[src/rtl/instr_sequencer_if.sv]
// Bus bundle between the instruction sequencer and its surroundings.
// It carries two groups of signals:
//   - the fetch bus to program memory: instr_req, instr_addr, instr_valid, instr_data
//   - the register-bank / ALU control signals: ri/rj/rk selects, ri_data,
//     update, alusel, imm and imm_sel
// It also carries the status signals pcjmp and halted.
// The master modport is the sequencer side. The slave modport is the
// memory / register-bank side.
interface instr_sequencer_if #(
   parameter int PC_W = 8
);
   logic            instr_req;
   logic [PC_W-1:0] instr_addr;
   logic            instr_valid;
   logic [15:0]     instr_data;
   logic [4:0]      ri_select;
   logic [4:0]      rj_select;
   logic [4:0]      rk_select;
   logic [7:0]      ri_data;
   logic            update;
   logic [2:0]      alusel;
   logic [7:0]      imm;
   logic            imm_sel;
   logic            pcjmp;
   logic            halted;

   modport master (
      output instr_req, instr_addr,
      input  instr_valid, instr_data,
      output ri_select, rj_select, rk_select,
      input  ri_data,
      output update, alusel, imm, imm_sel, pcjmp, halted
   );

   modport slave (
      input  instr_req, instr_addr,
      output instr_valid, instr_data,
      input  ri_select, rj_select, rk_select,
      output ri_data,
      input  update, alusel, imm, imm_sel, pcjmp, halted
   );
endinterface

[src/rtl/instr_sequencer.sv]
// Multi-cycle instruction sequencer.
// It fetches 16-bit instruction words from program memory and decodes them
// into register-bank and ALU controls. It also handles LDI, JMP, JZ, NOP and
// HALT.
// Each instruction passes through FETCH -> DECODE -> EXEC -> WB. This takes
// 4 cycles, plus any cycles spent waiting for program memory.
// Ports:
//   clk - rising-edge clock
//   rst - synchronous active-high reset
//   bus - instr_sequencer_if.master, which carries:
//         fetch bus (instr_req/instr_addr out, instr_valid/instr_data in)
//         ri/rj/rk selects out, ri_data in
//         update, alusel, imm, imm_sel, pcjmp, halted out
module instr_sequencer #(
   parameter int PC_W = 8
) (
   input logic                clk,
   input logic                rst,
   instr_sequencer_if.master  bus
);

   typedef enum logic [2:0] {
      IDLE,
      FETCH,
      DECODE,
      EXEC,
      WB,
      HALT
   } state_t;

   localparam logic [3:0] OP_LDI  = 4'h8;
   localparam logic [3:0] OP_JMP  = 4'h9;
   localparam logic [3:0] OP_JZ   = 4'hA;
   localparam logic [3:0] OP_HALT = 4'hF;

   state_t          state;
   logic [PC_W-1:0] pc;
   logic [PC_W-1:0] pc_target;
   logic [15:0]     instr;
   logic            req_r;
   logic [PC_W-1:0] addr_r;
   logic            update_r;
   logic            pcjmp_r;
   logic            halted_r;
   logic [3:0]      op;

   assign op = instr[15:12];

   // The decoded controls are taken straight from the instruction latch.
   // The latch only changes on a FETCH capture. This keeps the controls
   // stable from DECODE through WB, and keeps them zero after reset.
   // JZ is the exception for ri_select: it reads its test register from
   // the rk field, bits [11:8].
   assign bus.rk_select = {1'b0, instr[11:8]};
   assign bus.ri_select = (op == OP_JZ) ? {1'b0, instr[11:8]} : {1'b0, instr[7:4]};
   assign bus.rj_select = {1'b0, instr[3:0]};
   assign bus.imm       = instr[7:0];
   assign bus.imm_sel   = (op == OP_LDI);
   assign bus.alusel    = op[3] ? 3'd0 : op[2:0];

   assign bus.instr_req  = req_r;
   assign bus.instr_addr = addr_r;
   assign bus.halted     = halted_r;

   // The write strobe and the jump pulse are masked by rst. This stops the
   // register bank from writing while reset is held during WB, even though
   // the registered strobe is already high in that cycle.
   assign bus.update = update_r & ~rst;
   assign bus.pcjmp  = pcjmp_r & ~rst;

   // Main sequencer.
   // The registered outputs are set on the transition into the state in
   // which they must be visible.
   // The next PC is computed in EXEC. It is committed in WB, and the next
   // fetch address is loaded in the same edge.
   always_ff @(posedge clk) begin
      if (rst) begin
         state     <= IDLE;
         pc        <= '0;
         pc_target <= '0;
         instr     <= 16'h0000;
         req_r     <= 1'b0;
         addr_r    <= '0;
         update_r  <= 1'b0;
         pcjmp_r   <= 1'b0;
         halted_r  <= 1'b0;
      end else begin
         unique case (state)
            IDLE: begin
               req_r  <= 1'b1;
               addr_r <= pc;
               state  <= FETCH;
            end
            FETCH: begin
               if (bus.instr_valid) begin
                  instr <= bus.instr_data;
                  req_r <= 1'b0;
                  state <= DECODE;
               end
            end
            DECODE: begin
               if (op == OP_HALT) begin
                  halted_r <= 1'b1;
                  state    <= HALT;
               end else begin
                  state <= EXEC;
               end
            end
            EXEC: begin
               pc_target <= pc + PC_W'(1);
               if (op[3] == 1'b0 || op == OP_LDI) begin
                  update_r <= 1'b1;
               end else if (op == OP_JMP) begin
                  pcjmp_r   <= 1'b1;
                  pc_target <= PC_W'(instr[7:0]);
               end else if (op == OP_JZ && bus.ri_data == 8'h00) begin
                  pcjmp_r   <= 1'b1;
                  pc_target <= PC_W'(instr[7:0]);
               end
               state <= WB;
            end
            WB: begin
               pc       <= pc_target;
               addr_r   <= pc_target;
               req_r    <= 1'b1;
               update_r <= 1'b0;
               pcjmp_r  <= 1'b0;
               state    <= FETCH;
            end
            HALT: begin
               state <= HALT;
            end
            default: begin
               state <= IDLE;
            end
         endcase
      end
   end

endmodule

[src/flat_wrapper.sv]
// flat-port wrapper written by rule: the top's interface ports become plain ports
module instr_sequencer_flat 
#(
   parameter int PC_W = 8
)
  (clk, rst, bus_instr_req, bus_instr_addr, bus_instr_valid, bus_instr_data, bus_ri_select, bus_rj_select, bus_rk_select, bus_ri_data, bus_update, bus_alusel, bus_imm, bus_imm_sel, bus_pcjmp, bus_halted);
  instr_sequencer_if #(.PC_W(PC_W)) bus_i ();
  input logic clk;
  input logic rst;
  output wire logic [$bits(bus_i.instr_req)-1:0] bus_instr_req;
  output wire logic [$bits(bus_i.instr_addr)-1:0] bus_instr_addr;
  input wire logic [$bits(bus_i.instr_valid)-1:0] bus_instr_valid;
  input wire logic [$bits(bus_i.instr_data)-1:0] bus_instr_data;
  output wire logic [$bits(bus_i.ri_select)-1:0] bus_ri_select;
  output wire logic [$bits(bus_i.rj_select)-1:0] bus_rj_select;
  output wire logic [$bits(bus_i.rk_select)-1:0] bus_rk_select;
  input wire logic [$bits(bus_i.ri_data)-1:0] bus_ri_data;
  output wire logic [$bits(bus_i.update)-1:0] bus_update;
  output wire logic [$bits(bus_i.alusel)-1:0] bus_alusel;
  output wire logic [$bits(bus_i.imm)-1:0] bus_imm;
  output wire logic [$bits(bus_i.imm_sel)-1:0] bus_imm_sel;
  output wire logic [$bits(bus_i.pcjmp)-1:0] bus_pcjmp;
  output wire logic [$bits(bus_i.halted)-1:0] bus_halted;
  assign bus_instr_req = bus_i.instr_req;
  assign bus_instr_addr = bus_i.instr_addr;
  assign bus_i.instr_valid = bus_instr_valid;
  assign bus_i.instr_data = bus_instr_data;
  assign bus_ri_select = bus_i.ri_select;
  assign bus_rj_select = bus_i.rj_select;
  assign bus_rk_select = bus_i.rk_select;
  assign bus_i.ri_data = bus_ri_data;
  assign bus_update = bus_i.update;
  assign bus_alusel = bus_i.alusel;
  assign bus_imm = bus_i.imm;
  assign bus_imm_sel = bus_i.imm_sel;
  assign bus_pcjmp = bus_i.pcjmp;
  assign bus_halted = bus_i.halted;
  instr_sequencer #(.PC_W(PC_W)) u_core (.clk(clk), .rst(rst), .bus(bus_i));
endmodule
[config.mk]
export PLATFORM = asap7
export DESIGN_NAME = instr_sequencer_flat
export DESIGN_NICKNAME = d
export VERILOG_FILES = /design/src/rtl/instr_sequencer_if.sv /design/src/rtl/instr_sequencer.sv /design/src/flat_wrapper.sv
export SDC_FILE = /design/constraint.sdc
export NUM_CORES = 1
export LEC_CHECK = 0
export BUFFER_PORTS_ARGS = -buffer_cell BUFx2_ASAP7_75t_R
export CAP_MARGIN = 20
export CORE_AREA = 2.5 2.5 12 13.1
export CORNER = TC
export CTS_CLUSTER_SIZE = 25
export DETAILED_ROUTE_END_ITERATION = 8
export DIE_AREA = 0 0 14.5 15.6
export MAX_ROUTING_LAYER = M5
export PLACE_DENSITY_LB_ADDON = 0.08
export SETUP_SLACK_MARGIN = 5.0
export SLEW_MARGIN = 20
export SYNTH_ARGS = -nofsm -noshare
export SYNTH_HDL_FRONTEND = slang
export SYNTH_SLANG_ARGS = --single-unit
[constraint.sdc]
# times in ps, capacitances in fF
create_clock -name clk -period 300 [get_ports clk]
set_input_delay 15 -clock clk [delete_from_list [all_inputs] [get_ports clk]]
set_output_delay 15 -clock clk [all_outputs]
set_load 0.5 [all_outputs]
## Yosys cells after proc, flatten, opt, wreduce, memory -nomap -nowiden

Index checks and enable logic that the tools add are counted.

- Register bits: 47
- Output and inout port bits: 39

- Add/subtract/negate cells: 1
- Equality and inequality tests: 13
- Muxes and demuxes: 17
- Bitwise gates (word level): 4
- Reduce and logical (&&, ||, !) cells: 13

Operators with widths:

| kind | count |
|---|---|
| $mux 8 | 3 |
| $eq 4x4->1 const B | 4 |
| $pmux 8 s2 | 1 |
| $pmux 3 s5 | 1 |
| $mux 3 | 3 |
| $add 8x1->8 const B | 1 |
| $logic_not 8->1 | 1 |
| $reduce_and 2->1 | 4 |
| $eq 3x2->1 const B | 2 |
| $eq 3x3->1 const B | 2 |
| $pmux 1 s2 | 3 |
| $reduce_bool 2->1 | 3 |
| $mux 1 | 5 |
| $mux 4 | 1 |
| $ne 2x2->1 const B | 2 |
| $eq 3x1->1 const B | 1 |
| $logic_not 3->1 | 1 |
| $ne 3x1->1 const B | 1 |
| $reduce_and 3->1 | 1 |
| $and 1x1->1 | 2 |
| $ne 2x1->1 const B | 1 |
| $not 1->1 | 2 |
| $reduce_or 2->1 | 1 |
| $logic_and 1x1->1 | 1 |
| $logic_or 1x1->1 | 1 |

## Logic depth before layout (Yosys ltp)

- Depth in word-level cells: 6
- Depth in mapped cells: 7

## Least setup slack after synthesis

OpenSTA, ideal clock, no wires.

- Path type: register to register
- From: register u_core.pc[1]
- To: register u_core.pc_target[6]
- Setup time: 20.6 ps
- Arrival time: 236.2 ps
- Required time: 279.4 ps
- Slack: 43.2 ps
- Stages on the path, launching flop included: 6
- Path buffers: 0
- Cells stage by stage: DFFHQNx1 > OR4x1 > OR3x1 > XOR2x2 > OR3x1 > AND4x1

- Longest elaborated chain between the ends: 4

RTL lines:

| item | RTL line | text |
|---|---|---|
| start, declared | instr_sequencer.sv:37 | `logic [PC_W-1:0] pc;` |
| start signal, assigned | instr_sequencer.sv:123 | `pc <= pc_target;` |
| $add 8x1->8 * | instr_sequencer.sv:110 | `pc_target <= pc + PC_W'(1);` |
| $mux 8 | instr_sequencer.sv:116 | `end else if (op == OP_JZ && bus.ri_data == 8'h00) begin` |
| $mux 8 | instr_sequencer.sv:113 | `end else if (op == OP_JMP) begin` |
| $mux 8 * | instr_sequencer.sv:111 | `if (op[3] == 1'b0 \|\| op == OP_LDI) begin` |
| end signal, assigned | instr_sequencer.sv:110 |  |
| end signal, assigned | instr_sequencer.sv:115 | `pc_target <= PC_W'(instr[7:0]);` |
| end signal, assigned | instr_sequencer.sv:118 | `pc_target <= PC_W'(instr[7:0]);` |
| end, declared | instr_sequencer.sv:38 | `logic [PC_W-1:0] pc_target;` |

Every way passes the cells marked *; elsewhere a longest branch is shown, timed or not.
A chain may end at the register's enable or synchronous reset.

## Final worst setup path

- From: register u_core.instr[13]
- To: output bus_ri_select[0]

- Longest elaborated chain between the ends: 2

RTL lines:

| item | RTL line | text |
|---|---|---|
| start, declared | instr_sequencer.sv:39 | `logic [15:0] instr;` |
| start signal, assigned | instr_sequencer.sv:96 | `instr <= bus.instr_data;` |
| $eq 4x4->1 | instr_sequencer.sv:55 | `assign bus.ri_select = (op == OP_JZ) ? {1'b0, instr[11:8]} : {1'b0, instr[7:4]};` |
| $mux 4 | instr_sequencer.sv:55 |  |
| end, declared | flat_wrapper.sv:14 | `output wire logic [$bits(bus_i.ri_select)-1:0] bus_ri_select;` |

Every way passes these cells.

==> metrics.log <==
INFO  metric result_of_the_run = completed
INFO  metric p_sw_frac = 0.277
INFO  metric place_worst_setup_slack = 33.0 ps
INFO  metric yosys.area.top_type_share = 0.386
INFO  metric data_arrival_at_the_endpoint_of_the_critical_path = 261 ps
INFO  metric worst_setup_path_end_kind = output port
INFO  metric multi_input_comb_area = 17.2 um2
INFO  metric via_density_per_instance = 5.65
INFO  metric final_min_period_over_clock_period = 0.921
INFO  metric cpPeakStageDelay = 61 ps
INFO  metric pwr-share-seq = 0.569
INFO  metric final_net_count = 392
INFO  metric finalWorstPathRequiredPeriod = 276 ps
INFO  metric path_max_fanout = 8
INFO  metric p_leak = 39.0 nW
INFO  metric place.detailed.instances = 400
INFO  metric m4RoutedLength = 100 um
INFO  metric post-layout-total-power = 366 uW
INFO  metric syn2layout_area_growth = 22.7%
INFO  metric floorplan.die_area = 226 um2
INFO  metric syn_area = 35.5 um2
INFO  metric postCtsSetupRepairBufs = 0
INFO  metric tritoncts.num_buffers = 5
INFO  metric dieHeight = 15.6 um
INFO  metric antenna_cells_inserted = 0
INFO  metric worst_setup_path_start_kind = flop
INFO  metric remaining_drc_errors = 0
INFO  metric synth_area_leader_cell = DFFHQNx1
INFO  metric synth-warning-count = 1
INFO  metric first_global_vias = 2,407
INFO  metric crit_chain = BUFx3, INVx1, AND4x2, NAND2x1, OA21x2, BUFx2
INFO  metric synth.ff_latch_count = 47
INFO  metric final.setup.tns = 0 ps
INFO  metric layout_setup_ws = 23.8 ps
INFO  metric synth_seq_area_share = 0.386
INFO  metric critical-path-slowest-cell = DFFHQNx1
INFO  metric irDropWorstVdd = 2280 uV
INFO  metric synth_cells = 286
INFO  metric tritoncts_clock_tree = done
INFO  metric placement_rows = 38
INFO  metric power_per_cell_area = 8400 nW/um2
INFO  metric timing.hold.worst_path_depth = 5
INFO  metric clock_skew = 5.57 ps
INFO  metric critPathKind = flop to output port
INFO  metric final.fill_count = 520
INFO  metric worst_slew_pin_slew = 129 ps
INFO  metric finalMaxSlewViolations = 0
INFO  metric routed_wl = 788 um
INFO  metric grt_setup_unrepaired = no
INFO  metric routabilityCongestion = 0.570
INFO  metric htreeDepth = 2
INFO  metric wire_length_of_the_first_global_routing_pass = 1240 um
INFO  metric worst_ep_required_time = 285 ps
INFO  metric worst_setup_hold_path_clk_slew = 41 ps
INFO  metric layoutNonFillerInstCount = 441
INFO  metric power.net_switching = 102 uW
INFO  metric detail_route.wl_per_cell = 1.79 um
INFO  metric max_cap_viol_count = 0
INFO  metric drt_pass1_iterations = 4
INFO  metric regArea = 13.7 um2
INFO  metric yosys-top-cells-area = DFFHQNx1 39%, OA211x2 11%, NAND2x1 9.4%
INFO  metric place.detailed.hpwl = 610 um
INFO  metric die_w = 14.5 um
INFO  metric dr_wl_m3 = 341 um
INFO  metric m2Wirelength = 303 um
INFO  metric final_layout_size_suffix_gt1_frac = 0.501
INFO  metric hold_ws = 12.7 ps
INFO  metric worst_hold_path_type = input port to flop
INFO  metric grt-ovfl-total = 0
INFO  metric boundaryPins = 66
INFO  metric clock_network_power_share = 0.218
INFO  metric antenna_left = 0
INFO  metric grt_max_degree = 28
INFO  metric detailed_place.area = 40.6 um2
INFO  metric grt_usage = 0.0548
INFO  metric clkSinkCount = 47
INFO  metric max_transition_margin = 0.596
INFO  metric finalCoreUtilization = 0.449
INFO  metric setup_violations = 0
INFO  metric timing.reg2reg.worst_path_depth = 5
INFO  metric layout.cells.most_common_list = 102 x BUFx2, 47 x DFFHQNx1, 38 x NAND2x1
INFO  metric clk-insertion-delay-late = 57 ps
INFO  metric cts.path.max_buffers = 2
INFO  metric fin_area = 43.6 um2
INFO  metric max_clock_freq = 3620 MHz
INFO  metric combinationalPowerShare = 0.213
INFO  metric drt_iter0_drc = 42
INFO  metric vias = 2,493
INFO  metric clock_tree.root_cell = BUFx2
INFO  metric most_common_library_cell_in_the_layout_ignoring_fill_and_taps = BUFx2
INFO  metric port_buffers = 62
INFO  metric cell_internal_pwr = 265 uW
INFO  metric core_region_area = 97.0 um2
INFO  metric synth_cell_type_count = 27
INFO  metric floorplan.initialDensity = 0.366
INFO  metric synth.avg_cell_area = 0.124 um2
INFO  metric finalHoldViolations = 0
-- layout make-up --
class,instances,area share
Clock buffer,6,0.0100
Clock inverter,1,0.00167
Inverter,37,0.0371
Multi-Input combinational cell,162,0.395
Sequential cell,47,0.314
Tap cell,76,0.0509
Tie cell,3,0.00301
Timing Repair Buffer,109,0.188
-- cell families after synthesis --
group,count (synthesis),synth area share
other,1,0.00123
XOR/XNOR,4,0.0181
buffers and inverters,76,0.129
AO/OA/AOI/OAI,67,0.234
AND/OR/NAND/NOR,91,0.232
flip-flops,47,0.386
-- critical path, delay by kind of cell, from the launching register on --
kind | cells | cell delay [ps]
AO/OA/AOI/OAI | 1 | 19
buffers and inverters | 3 | 59
flip-flops | 1 | 61
AND/OR/NAND/NOR | 2 | 65
-- power by group through the flow --
stage	logic (mW)	registers [mW]	clock network, mW
floorplan	0.0541	0.216	0
global placement	0.0718	0.217	0
detailed placement	0.0719	0.217	0
CTS	0.0790	0.209	0.0825
global route	0.0838	0.209	0.0870
finish	0.0779	0.208	0.0799
-- Yosys cell counts, drive strengths merged --
cell,number
OAI21,2
OA21,10
TIELO,1
AND2,8
XNOR2,1
AND3,5
OA31,1
OR4,9
BUF,39
DFFHQN,47
AOI221,1
OAI22,1
AO22,1
OR3,13
XOR2,3
NAND3,1
OR2,8
OA211,35
AND4,5
AO21,4
AOI21,3
NOR2,4
NAND2,38
INV,37
AOI211,9
-- state kept, by name, indices dropped and copies added, names as in the netlist --
signal / cells
u_core.pc: 8
u_core.update_r: 1
u_core.bus.halted: 1
u_core.pcjmp_r: 1
u_core.bus.instr_addr: 8
u_core.instr: 16
u_core.pc_target: 8
u_core.state: 3
u_core.bus.instr_req: 1
-- timing repair --
item                                    4_1_cts  5_1_grt
hold endpoints to repair                     27        2
hold buffers                                 32        2
gates resized for setup                       0        1
endpoints found under the setup margin        0        4
-- routing by layer --
layer,track usage,vias to the layer above,part of all wire
M1,-,1097,-
M2,0.0851,1243,0.38
M3,0.0752,114,0.43
M4,0.0317,39,0.13
M5,0.0158,0,0.055
M6,-,0,0
M7,-,-,0
-- path summary, 6_finish.rpt --
path,from,to,slack (ps)
max,u_core.instr[13]$_SDFFE_PP0P_,bus_ri_select[0],24
min,bus_instr_valid,u_core.state[0]$_SDFFE_PP0P_,13
max reg2reg,u_core.instr[12]$_SDFFE_PP0P_,u_core.pc_target[1]$_SDFFE_PP0P_,28
min reg2reg,u_core.bus.halted$_SDFFE_PP0P_,u_core.bus.halted$_SDFFE_PP0P_,52
No activity file was read; power rests on OpenSTA's default activity.
